Note: the PDK is modified. The flow below ran on IHP SG13G2 with a modified .lib file, in which the cells' delays, pin capacitances and power were randomly rescaled. The results are therefore not those of the original IHP SG13G2. The other PDK files (.lef, .gds, wire RC) are unchanged.

===== src/rtl/rv_enc_pkg.sv =====
// Shared encodings for the RV32I instruction encoder: opcodes, funct3 values,
// the descriptor op enumeration and the load-controller state enumeration.
package rv_enc_pkg;

  localparam logic [6:0] OPC_ADDI = 7'd19;
  localparam logic [6:0] OPC_BNE  = 7'd99;
  localparam logic [2:0] F3_ADDI  = 3'b000;
  localparam logic [2:0] F3_BNE   = 3'b001;

  typedef enum logic [1:0] {
    ADDI = 2'b00,
    BNE  = 2'b01,
    HALT = 2'b10,
    RSVD = 2'b11
  } enc_op_t;

  typedef enum logic [2:0] {
    IDLE,
    RUN,
    WRITE,
    DONE,
    ERR
  } enc_state_t;

endpackage


===== src/rtl/instr_encoder_if.sv =====
// Descriptor handshake between a program source (master) and the encoder (slave).
interface instr_encoder_if;

  logic        in_valid;
  logic        in_ready;
  logic [1:0]  in_op;
  logic [4:0]  in_rd;
  logic [4:0]  in_rs1;
  logic [4:0]  in_rs2;
  logic [11:0] in_imm;

  modport master (
    output in_valid, in_op, in_rd, in_rs1, in_rs2, in_imm,
    input  in_ready
  );

  modport slave (
    input  in_valid, in_op, in_rd, in_rs1, in_rs2, in_imm,
    output in_ready
  );

endinterface


===== src/rtl/instr_pack.sv =====
// Combinational packer: turns one ADDI/BNE descriptor into its 32-bit RV32I word.
module instr_pack
  import rv_enc_pkg::*;
(
  input  enc_op_t     op,
  input  logic [4:0]  rd,
  input  logic [4:0]  rs1,
  input  logic [4:0]  rs2,
  input  logic [11:0] imm,
  output logic [31:0] word
);

  // For BNE, imm carries offset bits [12:1], so imm[k] is offset bit k+1.
  always_comb begin
    word = '0;
    case (op)
      ADDI:    word = {imm, rs1, F3_ADDI, rd, OPC_ADDI};
      BNE:     word = {imm[11], imm[9:4], rs2, rs1, F3_BNE, imm[3:0], imm[10], OPC_BNE};
      default: word = '0;
    endcase
  end

endmodule


===== src/rtl/instr_encoder.sv =====
// Program loader: accepts descriptors, encodes them and writes the words to
// consecutive instruction-memory addresses until HALT, a reserved op, or memory full.
module instr_encoder
  import rv_enc_pkg::*;
#(
  parameter int AW         = 32,
  parameter int ADDR_WIDTH = 8
) (
  input  logic                  clk,
  input  logic                  rst,
  input  logic                  start,
  instr_encoder_if.slave        in_if,
  output logic                  wr_en,
  output logic [ADDR_WIDTH-1:0] wr_addr,
  output logic [AW-1:0]         wr_data,
  output logic [ADDR_WIDTH:0]   word_count,
  output logic                  done,
  output logic                  full,
  output logic                  err
);

  localparam logic [ADDR_WIDTH-1:0] ADDR_LAST = '1;

  enc_state_t  state;
  enc_op_t     op;
  logic        wr_en_q;
  logic        xfer;
  logic [31:0] packed_word;

  assign op = enc_op_t'(in_if.in_op);

  instr_pack u_pack (
    .op   (op),
    .rd   (in_if.in_rd),
    .rs1  (in_if.in_rs1),
    .rs2  (in_if.in_rs2),
    .imm  (in_if.in_imm),
    .word (packed_word)
  );

  // start overrides both the handshake and a pending write in the same cycle.
  assign in_if.in_ready = (state == RUN) && !start;
  assign wr_en          = wr_en_q && !start;
  assign xfer           = in_if.in_valid && in_if.in_ready;

  always_ff @(posedge clk) begin
    if (rst) begin
      state      <= IDLE;
      wr_en_q    <= 1'b0;
      done       <= 1'b0;
      full       <= 1'b0;
      err        <= 1'b0;
      wr_addr    <= '0;
      wr_data    <= '0;
      word_count <= '0;
    end else if (start) begin
      state      <= RUN;
      wr_en_q    <= 1'b0;
      done       <= 1'b0;
      full       <= 1'b0;
      err        <= 1'b0;
      wr_addr    <= '0;
      word_count <= '0;
    end else begin
      case (state)
        RUN: begin
          if (xfer) begin
            case (op)
              ADDI, BNE: begin
                wr_data <= packed_word;
                wr_en_q <= 1'b1;
                state   <= WRITE;
              end
              HALT: begin
                done  <= 1'b1;
                state <= DONE;
              end
              default: begin
                err   <= 1'b1;
                state <= ERR;
              end
            endcase
          end
        end
        WRITE: begin
          wr_en_q    <= 1'b0;
          wr_addr    <= wr_addr + 1'b1;
          word_count <= word_count + 1'b1;
          if (wr_addr == ADDR_LAST) begin
            done  <= 1'b1;
            full  <= 1'b1;
            state <= DONE;
          end else begin
            state <= RUN;
          end
        end
        IDLE, DONE, ERR: state <= state;
        default:         state <= IDLE;
      endcase
    end
  end

endmodule


===== src/flat_wrapper.sv =====
// flat-port wrapper written by rule: the top's interface ports become plain ports
module instr_encoder_flat import rv_enc_pkg::*;
#(
  parameter int AW         = 32,
  parameter int ADDR_WIDTH = 8
)
  (clk, rst, start, wr_en, wr_addr, wr_data, word_count, done, full, err, in_if_in_valid, in_if_in_op, in_if_in_rd, in_if_in_rs1, in_if_in_rs2, in_if_in_imm, in_if_in_ready);
  instr_encoder_if in_if_i ();
  input  logic clk;
  input  logic rst;
  input  logic start;
  output logic wr_en;
  output logic [ADDR_WIDTH-1:0] wr_addr;
  output logic [AW-1:0] wr_data;
  output logic [ADDR_WIDTH:0] word_count;
  output logic done;
  output logic full;
  output logic err;
  input wire logic [$bits(in_if_i.in_valid)-1:0] in_if_in_valid;
  input wire logic [$bits(in_if_i.in_op)-1:0] in_if_in_op;
  input wire logic [$bits(in_if_i.in_rd)-1:0] in_if_in_rd;
  input wire logic [$bits(in_if_i.in_rs1)-1:0] in_if_in_rs1;
  input wire logic [$bits(in_if_i.in_rs2)-1:0] in_if_in_rs2;
  input wire logic [$bits(in_if_i.in_imm)-1:0] in_if_in_imm;
  output wire logic [$bits(in_if_i.in_ready)-1:0] in_if_in_ready;
  assign in_if_i.in_valid = in_if_in_valid;
  assign in_if_i.in_op = in_if_in_op;
  assign in_if_i.in_rd = in_if_in_rd;
  assign in_if_i.in_rs1 = in_if_in_rs1;
  assign in_if_i.in_rs2 = in_if_in_rs2;
  assign in_if_i.in_imm = in_if_in_imm;
  assign in_if_in_ready = in_if_i.in_ready;
  instr_encoder #(.AW(AW), .ADDR_WIDTH(ADDR_WIDTH)) u_core (.clk(clk), .rst(rst), .start(start), .in_if(in_if_i), .wr_en(wr_en), .wr_addr(wr_addr), .wr_data(wr_data), .word_count(word_count), .done(done), .full(full), .err(err));
endmodule

===== config.mk =====
export PLATFORM = ihp-sg13g2
export DESIGN_NAME = instr_encoder_flat
export DESIGN_NICKNAME = d
export VERILOG_FILES = /design/src/rtl/rv_enc_pkg.sv /design/src/rtl/instr_encoder_if.sv /design/src/rtl/instr_pack.sv /design/src/rtl/instr_encoder.sv /design/src/flat_wrapper.sv
export SDC_FILE = /design/constraint.sdc
export NUM_CORES = 1
export LEC_CHECK = 0
export BUFFER_PORTS_ARGS = -buffer_cell sg13g2_buf_2
export CAP_MARGIN = 30
export CORE_MARGIN = 30
export CORE_UTILIZATION = 50
export DETAILED_ROUTE_END_ITERATION = 8
export LIB_FILES = /design/modified/sg13g2_stdcell_typ_1p20V_25C.lib
export PLACE_DENSITY = 0.79
export SYNTH_ARGS = -nofsm -noshare
export SYNTH_HDL_FRONTEND = slang
export SYNTH_SLANG_ARGS = --single-unit

===== constraint.sdc =====
create_clock -name clk -period 1.7 [get_ports clk]
set_input_delay 0.255 -clock clk [delete_from_list [all_inputs] [get_ports clk]]
set_output_delay 0.255 -clock clk [all_outputs]
set_load 0.05 [all_outputs]

===== ihp-sg13g2_excerpts/config.mk =====
# Excerpt of ihp-sg13g2/config.mk
# A value set with ?= is a default, which the design's own settings replace.
export DONT_USE_CELLS += \
sg13g2_lgcp_1 \
sg13g2_sighold \
sg13g2_slgcp_1 \
sg13g2_dfrbp_2
export CORE_MARGIN ?= 17.5
export PLACE_DENSITY ?= 0.65
export MIN_ROUTING_LAYER    ?= Metal2
export MAX_ROUTING_LAYER    ?= Metal5

===== ihp-sg13g2_excerpts/tech.lef =====
# Excerpt of ihp-sg13g2/lef/sg13g2_tech.lef
LAYER Metal2
  TYPE ROUTING ;
  DIRECTION VERTICAL ;
  PITCH 0.48 ;
  WIDTH 0.20 ;
END Metal2
LAYER Metal3
  TYPE ROUTING ;
  DIRECTION HORIZONTAL ;
  PITCH 0.42 ;
  WIDTH 0.20 ;
END Metal3
LAYER Metal4
  TYPE ROUTING ;
  DIRECTION VERTICAL ;
  PITCH 0.48 ;
  WIDTH 0.20 ;
END Metal4
LAYER Metal5
  TYPE ROUTING ;
  DIRECTION HORIZONTAL ;
  PITCH 0.42 ;
  WIDTH 0.20 ;
END Metal5
# Excerpt of ihp-sg13g2/lef/sg13g2_stdcell.lef
SITE CoreSite
  CLASS CORE ;
  SIZE 0.48 BY 3.78 ;
END CoreSite

===== ihp-sg13g2_excerpts/setRC.tcl =====
# Excerpt of ihp-sg13g2/setRC.tcl
# kohm/um and pF/um, for estimates until the routed wires are extracted.
set_layer_rc -layer Metal2 -resistance 2.53519E-03 -capacitance 1.69121E-04
set_layer_rc -layer Metal3 -resistance 1.54329E-03 -capacitance 1.82832E-04
set_layer_rc -layer Metal4 -resistance 6.31424E-04 -capacitance 1.66454E-04
set_layer_rc -layer Metal5 -resistance 6.84051E-04 -capacitance 8.57431E-05
set_wire_rc -signal -resistance 2.07259E-03 -capacitance 1.73072E-04
set_wire_rc -clock -resistance 2.48603E-03 -capacitance 1.44812E-04

===== ihp-sg13g2_excerpts/modified/cells.lib =====
/* modified .lib: these are not the original PDK's values */
/* Excerpt of the modified library that the flow read. It holds, for a selection of cell families,
   the type with the most instances after synthesis. It also covers part of the worst setup path
   after synthesis. Delay tables are given for some arcs of that path, cut to the rows and columns
   near its slews and loads. Where several tables fit an arc's edges, the slowest sets its delay;
   tables that set no delay on this path are left out. Further tables are examples, with their first
   few index points only. Everything else is left out. */
/* /design/modified/sg13g2_stdcell_typ_1p20V_25C.lib (modified) */
library (sg13g2_stdcell_typ_1p20V_25C) {
  delay_model : table_lookup;
  capacitive_load_unit (1,pf);
  leakage_power_unit : "1pW";
  time_unit : "1ns";
  voltage_unit : "1V";
  nom_voltage : 1.2;
  power_lut_template (POWER_7x7ds1) {
    variable_1 : input_transition_time;
    variable_2 : total_output_net_capacitance;
  }
  lu_table_template (TIMING_DELAY_7x7ds1) {
    variable_1 : input_net_transition;
    variable_2 : total_output_net_capacitance;
  }
  power_lut_template (passive_POWER_7x1ds1) {
    variable_1 : input_transition_time;
  }
  cell (sg13g2_a21oi_1) {
    area : 9.072;
    cell_leakage_power : 212.927;
    pin (Y) {
      direction : "output";
      function : "!((A1*A2)+B1)";
    }
    pin (A1) {
      direction : "input";
      capacitance : 0.00241114;
    }
    pin (A2) {
      direction : "input";
      capacitance : 0.00243959;
    }
    pin (B1) {
      direction : "input";
      capacitance : 0.00230263;
    }
  }
  cell (sg13g2_a221oi_1) {
    area : 14.5152;
    pin (Y) {
      direction : "output";
      function : "!((A1*A2)+(B1*B2)+C1)";
      timing () {
        related_pin : "B2";
        timing_sense : negative_unate;
        timing_type : combinational;
        when : "(A1 * !A2 * B1 * !C1)";
        cell_rise (TIMING_DELAY_7x7ds1) {
          index_1 ("0.0966, 0.174");
          index_2 ("0.001, 0.0234");
          values ( \
            "0.0981122, 0.243065", \
            "0.113392, 0.262326" \
          );
        }
      }
    }
    pin (A1) {
      direction : "input";
      capacitance : 0.00237324;
    }
    pin (A2) {
      direction : "input";
      capacitance : 0.00240198;
    }
    pin (B1) {
      direction : "input";
      capacitance : 0.00233962;
    }
    pin (B2) {
      direction : "input";
      capacitance : 0.00241647;
    }
    pin (C1) {
      direction : "input";
      capacitance : 0.00228472;
    }
  }
  cell (sg13g2_and2_1) {
    area : 9.072;
    cell_leakage_power : 202.287;
    pin (X) {
      direction : "output";
      function : "(A*B)";
      timing () {
        related_pin : "A";
        timing_sense : positive_unate;
        timing_type : combinational;
        cell_rise (TIMING_DELAY_7x7ds1) {
          index_1 ("0.0186, 0.0966, 0.174");
          index_2 ("0.001, 0.0234, 0.039");
          values ( \
            "0.0636456, 0.129679, 0.171634", \
            "0.0945477, 0.161515, 0.203397", \
            "0.114827, 0.182587, 0.224686" \
          );
        }
      }
    }
    pin (A) {
      direction : "input";
      capacitance : 0.00264426;
    }
    pin (B) {
      direction : "input";
      capacitance : 0.00263756;
    }
  }
  cell (sg13g2_buf_1) {
    area : 7.2576;
    cell_leakage_power : 112.523;
    pin (X) {
      direction : "output";
      function : "A";
      timing () {
        related_pin : "A";
        timing_sense : positive_unate;
        timing_type : combinational;
        cell_rise (TIMING_DELAY_7x7ds1) {
          index_1 ("0.0186, 0.0966");
          index_2 ("0.001, 0.0234");
          values ( \
            "0.0427428, 0.0991709", \
            "0.0713579, 0.128336" \
          );
        }
      }
    }
    pin (A) {
      direction : "input";
      capacitance : 0.00203705;
    }
  }
  cell (sg13g2_dfrbpq_1) {
    area : 48.9888;
    cell_leakage_power : 1021.03;
    pin (Q) {
      direction : "output";
      function : "IQ";
      timing () {
        related_pin : "CLK";
        timing_sense : non_unate;
        timing_type : rising_edge;
        cell_rise (TIMING_DELAY_7x7ds1) {
          index_1 ("0.0186, 0.0966");
          index_2 ("0.0648, 0.108, 0.18");
          values ( \
            "0.373784, 0.506475, 0.727562", \
            "0.415857, 0.548636, 0.769864" \
          );
        }
      }
    }
    pin (CLK) {
      direction : "input";
      capacitance : 0.00312974;
      internal_power () {
        rise_power (passive_POWER_7x1ds1) {
          index_1 ("0.0186, 0.0966");
          values ( \
            "0.00916884, 0.00884821" \
          );
        }
      }
    }
    pin (D) {
      direction : "input";
      capacitance : 0.00160417;
    }
    pin (RESET_B) {
      direction : "input";
      capacitance : 0.00574793;
    }
    ff (IQ,IQN) {
      clear : "RESET_B'";
      clocked_on : "CLK";
      next_state : "D";
    }
  }
  cell (sg13g2_inv_1) {
    area : 5.4432;
    cell_leakage_power : 80.6441;
    pin (Y) {
      direction : "output";
      function : "!(A)";
      timing () {
        related_pin : "A";
        timing_sense : negative_unate;
        timing_type : combinational;
        cell_rise (TIMING_DELAY_7x7ds1) {
          index_1 ("0.0186, 0.0966, 0.174");
          index_2 ("0.001, 0.0234");
          values ( \
            "0.0156292, 0.0645216", \
            "0.0302734, 0.096808", \
            "0.0375891, 0.122383" \
          );
        }
      }
    }
    pin (A) {
      direction : "input";
      capacitance : 0.0026954;
    }
  }
  cell (sg13g2_mux2_1) {
    area : 18.144;
    cell_leakage_power : 234.022;
    pin (X) {
      direction : "output";
      function : "(!S*A0)+(S*A1)";
      timing () {
        related_pin : "A0";
        timing_sense : positive_unate;
        timing_type : combinational;
        cell_rise (TIMING_DELAY_7x7ds1) {
          index_1 ("0.0186, 0.0966");
          index_2 ("0.001, 0.0234");
          values ( \
            "0.0645429, 0.122237", \
            "0.0935559, 0.151521" \
          );
        }
      }
      internal_power () {
        related_pin : "S";
        rise_power (POWER_7x7ds1) {
          index_1 ("0.0186, 0.0966, 0.174");
          index_2 ("0.001, 0.0234, 0.039");
          values ( \
            "0.00717065, 0.00747132, 0.00749305", \
            "0.00709849, 0.00738392, 0.00743005", \
            "0.00707384, 0.00730334, 0.007352" \
          );
        }
      }
    }
    pin (A0) {
      direction : "input";
      capacitance : 0.00205761;
    }
    pin (A1) {
      direction : "input";
      capacitance : 0.00213461;
    }
    pin (S) {
      direction : "input";
      capacitance : 0.00373723;
    }
  }
  cell (sg13g2_nand2_1) {
    area : 7.2576;
    cell_leakage_power : 156.804;
    pin (Y) {
      direction : "output";
      function : "!(A*B)";
    }
    pin (A) {
      direction : "input";
      capacitance : 0.00245304;
    }
    pin (B) {
      direction : "input";
      capacitance : 0.0025314;
    }
  }
  cell (sg13g2_nand4_1) {
    area : 10.8864;
    pin (Y) {
      direction : "output";
      function : "!(A*B*C*D)";
      timing () {
        related_pin : "C";
        timing_sense : negative_unate;
        timing_type : combinational;
        cell_fall (TIMING_DELAY_7x7ds1) {
          index_1 ("0.0186, 0.0966, 0.174");
          index_2 ("0.001, 0.0234, 0.039");
          values ( \
            "0.0704788, 0.228831, 0.337863", \
            "0.0933076, 0.255521, 0.364923", \
            "0.109259, 0.278721, 0.388741" \
          );
        }
      }
    }
    pin (A) {
      direction : "input";
      capacitance : 0.00244038;
    }
    pin (B) {
      direction : "input";
      capacitance : 0.00255879;
    }
    pin (C) {
      direction : "input";
      capacitance : 0.00257471;
    }
    pin (D) {
      direction : "input";
      capacitance : 0.00254944;
    }
  }
  cell (sg13g2_nor2_1) {
    area : 7.2576;
    cell_leakage_power : 78.7773;
    pin (Y) {
      direction : "output";
      function : "!(A+B)";
      internal_power () {
        related_pin : "B";
        rise_power (POWER_7x7ds1) {
          index_1 ("0.0186, 0.0966");
          index_2 ("0.001, 0.0234");
          values ( \
            "0.00236173, 0.00280347", \
            "0.00227354, 0.00253567" \
          );
        }
      }
    }
    pin (A) {
      direction : "input";
      capacitance : 0.00237173;
    }
    pin (B) {
      direction : "input";
      capacitance : 0.00227687;
    }
  }
  cell (sg13g2_nor4_2) {
    area : 21.7728;
    pin (Y) {
      direction : "output";
      function : "!(A+B+C+D)";
      timing () {
        related_pin : "D";
        timing_sense : negative_unate;
        timing_type : combinational;
        cell_rise (TIMING_DELAY_7x7ds1) {
          index_1 ("0.0966, 0.174");
          index_2 ("0.001, 0.0468");
          values ( \
            "0.0545184, 0.230285", \
            "0.0657783, 0.247487" \
          );
        }
      }
    }
    pin (A) {
      direction : "input";
      capacitance : 0.00449193;
    }
    pin (B) {
      direction : "input";
      capacitance : 0.00445938;
    }
    pin (C) {
      direction : "input";
      capacitance : 0.00442421;
    }
    pin (D) {
      direction : "input";
      capacitance : 0.0043165;
    }
  }
  cell (sg13g2_o21ai_1) {
    area : 9.072;
    cell_leakage_power : 219.087;
    pin (Y) {
      direction : "output";
      function : "!((A1+A2)*B1)";
      timing () {
        related_pin : "A1";
        timing_sense : negative_unate;
        timing_type : combinational;
        cell_rise (TIMING_DELAY_7x7ds1) {
          index_1 ("0.0186, 0.0966, 0.174");
          index_2 ("0.001, 0.0234, 0.039");
          values ( \
            "0.05481, 0.183374, 0.271407", \
            "0.0781856, 0.209946, 0.298211", \
            "0.0933849, 0.232687, 0.321275" \
          );
        }
      }
    }
    pin (A1) {
      direction : "input";
      capacitance : 0.00323669;
    }
    pin (A2) {
      direction : "input";
      capacitance : 0.00320698;
    }
    pin (B1) {
      direction : "input";
      capacitance : 0.00308124;
    }
  }
  cell (sg13g2_or2_1) {
    area : 9.072;
    cell_leakage_power : 227.492;
    pin (X) {
      direction : "output";
      function : "(A+B)";
      timing () {
        related_pin : "A";
        timing_sense : positive_unate;
        timing_type : combinational;
        cell_rise (TIMING_DELAY_7x7ds1) {
          index_1 ("0.0186, 0.0966, 0.174");
          index_2 ("0.001, 0.0234");
          values ( \
            "0.0360747, 0.0782982", \
            "0.0598595, 0.102418", \
            "0.0751981, 0.118313" \
          );
        }
      }
    }
    pin (A) {
      direction : "input";
      capacitance : 0.0021725;
    }
    pin (B) {
      direction : "input";
      capacitance : 0.00202147;
    }
  }
  cell (sg13g2_tiehi) {
    area : 7.2576;
    cell_leakage_power : 54.5821;
    pin (L_HI) {
      direction : "output";
      function : "1";
    }
  }
  cell (sg13g2_xnor2_1) {
    area : 14.5152;
    cell_leakage_power : 364.214;
    pin (Y) {
      direction : "output";
      function : "!(A^B)";
      timing () {
        related_pin : "A";
        timing_sense : non_unate;
        timing_type : combinational;
        cell_rise (TIMING_DELAY_7x7ds1) {
          index_1 ("0.0186, 0.0966");
          index_2 ("0.001, 0.0234");
          values ( \
            "0.0407971, 0.139811", \
            "0.0614534, 0.163937" \
          );
        }
      }
    }
    pin (A) {
      direction : "input";
      capacitance : 0.00421634;
    }
    pin (B) {
      direction : "input";
      capacitance : 0.00381623;
    }
  }
}

# results with the modified .lib
Cells and area after synthesis, for the excerpt's cell types
Cells by type: nor2_1 (number 51, area of all instances 370.1 sq um); dfrbpq_1 (number 49, area of all instances 2400.5 sq um); mux2_1 (number 16, area of all instances 290.3 sq um); nand2_1 (number 16, area of all instances 116.1 sq um); buf_1 (number 15, area of all instances 108.9 sq um); xnor2_1 (number 13, area of all instances 188.7 sq um); inv_1 (number 12, area of all instances 65.3 sq um); a21oi_1 (number 11, area of all instances 99.8 sq um); nand4_1 (number 8, area of all instances 87.1 sq um); and2_1 (number 4, area of all instances 36.3 sq um); a221oi_1 (number 3, area of all instances 43.5 sq um); o21ai_1 (number 3, area of all instances 27.2 sq um); nor4_2 (number 2, area of all instances 43.5 sq um); or2_1 (number 1, area of all instances 9.1 sq um); tiehi (number 1, area of all instances 7.3 sq um); other types (19) (number 60, area of all instances 778.3 sq um); all cells (number 265, area of all instances 4672.0 sq um).

Cell delays on the worst setup path before layout
Ideal clock, no wire load.

Path type: reg2reg. Launch clock arrival: 0.0000 ns.

Arc by arc: dfrbpq_1 (arc CLK->Q, edges rise->rise, input transition 0.0000 ns, fanout 6, load 0.0648 pF, arc delay 0.3639 ns, output arrival 0.3639 ns); nand3_1 (arc C->Y, edges rise->fall, input transition 0.2988 ns, fanout 2, load 0.0064 pF, arc delay 0.1414 ns, output arrival 0.5053 ns); nor4_2 (arc D->Y, edges fall->rise, input transition 0.1057 ns, fanout 2, load 0.0065 pF, arc delay 0.0770 ns, output arrival 0.5824 ns); nand4_1 (arc C->Y, edges rise->fall, input transition 0.0785 ns, fanout 3, load 0.0071 pF, arc delay 0.1322 ns, output arrival 0.7145 ns); a221oi_1 (arc B2->Y, edges fall->rise, input transition 0.1352 ns, fanout 1, load 0.0016 pF, arc delay 0.1096 ns, output arrival 0.8242 ns).

Data arrival time: 0.8242 ns. Data required time: 1.5534 ns. Slack: 0.7292 ns.

# results with the modified .lib
==> flow_metrics.env <==
export IMPL_design_die_area_um2=24500
export IMPL_static_leakage_power_nw=244
export IMPL_crit_fanout=8
export IMPL_metal3_length_um=4240
export IMPL_critical_path_source_type="register"
export IMPL_outcome="finished, final reports clean"
export IMPL_place_congestion=0.537
export IMPL_path_delay_family="simple AND/OR/NAND/NOR gates"
export IMPL_port_buffers=82
export IMPL_diodes=0
export IMPL_cts_setup_buffers=0
export IMPL_flop_to_flop_setup_slack_ns=0.54
export IMPL_drive_above_1_share_pct=30.7
export IMPL_grt_first_pass_wirelength_um=15100
export IMPL_drt_pass1_iterations=4
export IMPL_cp_required_ns=1.76
export IMPL_yosysSeqAreaShare_pct=51.4
export IMPL_post_synth_inst_count=265
export IMPL_cts_bufs_inserted=9
export IMPL_timing_final_max_slew_violations=0
export IMPL_max_stage_delay_ns=0.29
export IMPL_worstSkewPairLatency_ns=0.19
export IMPL_drv_cap=0
export IMPL_critical_path_endpoint_type="register"
export IMPL_via_per_inst=5.10
export IMPL_die_width_um=157
export IMPL_initialDrtViolationCount=122
export IMPL_final_setup_skew_ns=0.00399
export IMPL_detail_route_wirelength_metal2_um=5870
export IMPL_design_final_nets=438
export IMPL_hp_class="input port to register"
export IMPL_timing_final_setup_violations=0
export IMPL_synth_ff_latch_count=49
export IMPL_rows=25
export IMPL_ys_flop_type="sg13g2_dfrbpq_1"
export IMPL_netlist_area_um2=4670
export IMPL_achievable_frequency_mhz=862
export IMPL_numPlacedInstances=394
export IMPL_grt_max_degree=9
export IMPL_globalRoute_totalOverflow=0
export IMPL_final_core_utilization_pct=65.3
export IMPL_synth_area_leader_cell="sg13g2_dfrbpq_1"
export IMPL_critPathKind="register to register"
export IMPL_setup_repair_after_global_routing_missed_its_margin="false"
export IMPL_finalWorstSetupSlack_ns=0.540
export IMPL_routed_wire_length_per_instance_um=25.0
export IMPL_holdBufCountCts=0
export IMPL_cts_root_buf="sg13g2_buf_4"
export IMPL_metal4_wirelength_um=164
export IMPL_place_area_um2=5690
export IMPL_tritoncts="built"
export IMPL_fin_crit_sh_pct=68.2
export IMPL_setup_total_negative_slack_ns=0
export IMPL_post_synth_num_cell_types=34
export IMPL_crit_buf_inv=2
export IMPL_drc=0
export IMPL_well_tap_count=0
export IMPL_total_power_mw=2.13
export IMPL_fanout_violations=0
export IMPL_yosys_warnings=1
export IMPL_via_count_of_the_first_global_routing_pass=2243
export IMPL_drt_antenna_violating_nets=0
export IMPL_cp_cell_sequence="nor2b_2, and4_1, buf_1, buf_1, nor2_1, nor3_2"
export IMPL_vdd_ir_drop_max_v=0.00361
export IMPL_timing_critical_path_slowest_stage_cell="sg13g2_dfrbpq_1"
export IMPL_cts_root_to_sink_buffers=2
export IMPL_timing_slew_headroom_pct=88.8
export IMPL_synth_top_cells_by_count="51 x sg13g2_nor2_1, 49 x sg13g2_dfrbpq_1, 17 x sg13g2_nor3_2"
export IMPL_placement_setup_worst_slack_ns=0.554
export IMPL_final_cell_count_no_fill=410
export IMPL_data_arrival_time_of_the_worst_path_ns=1.22
export IMPL_sink_count_of_the_clock_tree=49
export IMPL_dp_hpwl_um=8480
export IMPL_io_pins=87
export IMPL_post_route_cell_area_um2=5930
export IMPL_core_area_um2=9070
export IMPL_synthDominantCellAreaShare_pct=51.4
export IMPL_synth_top_cells_by_area="sg13g2_dfrbpq_1 51%, sg13g2_nor2_1 7.9%, sg13g2_mux2_1 6.2%, sg13g2_nor3_2 5.9%, sg13g2_xnor2_1 4.0%"
export IMPL_power_per_cell_area_nw_per_um2=359
export IMPL_syn2layout_area_growth_pct=26.8
export IMPL_post_synth_cell_area_avg_um2=17.6
export IMPL_start_util_pct=51.5
export IMPL_grt_usage_pct=5.66
export IMPL_post_cts_resized=0
export IMPL_clock_tree_htree_level_count=3
export IMPL_clk_transition_reported_paths_ns=0.04
export IMPL_num_vias=2092
export IMPL_hold_slack_ns=0.179
export IMPL_dieHeight_um=157
export IMPL_drt_total_wl_um=10300
export IMPL_period_minus_slack_ns=1.16
export IMPL_crit_top_cell="sg13g2_buf_1"
export IMPL_yosys_cell_count_top_type="sg13g2_nor2_1"
export IMPL_grt_antenna_before_repair=0
export IMPL_tightest_slew_ns=0.281
export IMPL_finalHoldViolations=0
state kept, by name, summed over array words and instances (netlist names):
name	cells
u_core.done	1
u_core.wr_addr	8
u_core.wr_data	25
u_core.word_count	9
u_core.err	1
u_core.wr_en_q	1
u_core.full	1
u_core.state	3
cells in the final DEF (no fill, tap or decap), drive strengths merged, types with 2 or more instances in the layout:
master  Yosys  final
o21ai       3      3
a21oi      14     14
nand2b      3      3
xnor2      13     13
nand3       6      6
nand4       8      8
a221oi      3      3
dfrbpq     49     49
mux2       16     16
nor2       52     52
and2        4      4
nor3       22     22
inv        12     12
nand2      19     19
buf        23    117
tiehi       1     49
tielo       1      4
nor4        7      7
nor2b       3      3
xor2        2      2
power by group:
part | switching, mW | total (mW) | internal, mW
clock | 0.278 | 0.635 | 0.357
combinational | 0.110 | 0.174 | 0.0642
sequential | 0.00724 | 1.32 | 1.31
layout make-up:
type                       instances  area (um2)
sequential                        49        2400
tie                               53         385
fill                             474        3150
multi-input combinational        179        1960
clock buffer                      16         232
timing repair buffer             101         882
inverter                          12        65.3
cell families after synthesis:
kind of cell | after synthesis | share of synthesized area (%)
AOI/OAI and AO/OA | 21 | 4.81
and+or+nand+nor | 127 | 26.3
muxes | 16 | 6.21
DFF | 49 | 51.4
other | 2 | 0.311
xor gates and xnor gates | 15 | 4.66
buffers and inverters | 35 | 6.33
routing by layer:
metal,global-route usage (%),up-vias,part of all wire [%]
Metal1,-,1154,-
Metal2,14.9,906,57
Metal3,8.47,32,41
Metal4,0,0,1.6
Metal5,0,-,0
final timing paths:
check,startpoint,cells past startpoint,to
worst min register to register,u_core.full,2,u_core.full
worst max register to register,u_core.state[0],6,u_core.wr_data[23]
worst max-delay path,u_core.state[0],6,u_core.wr_data[23]
worst min-delay path,rst,2,u_core.state[0]
(Power assumes the default switching activity.)
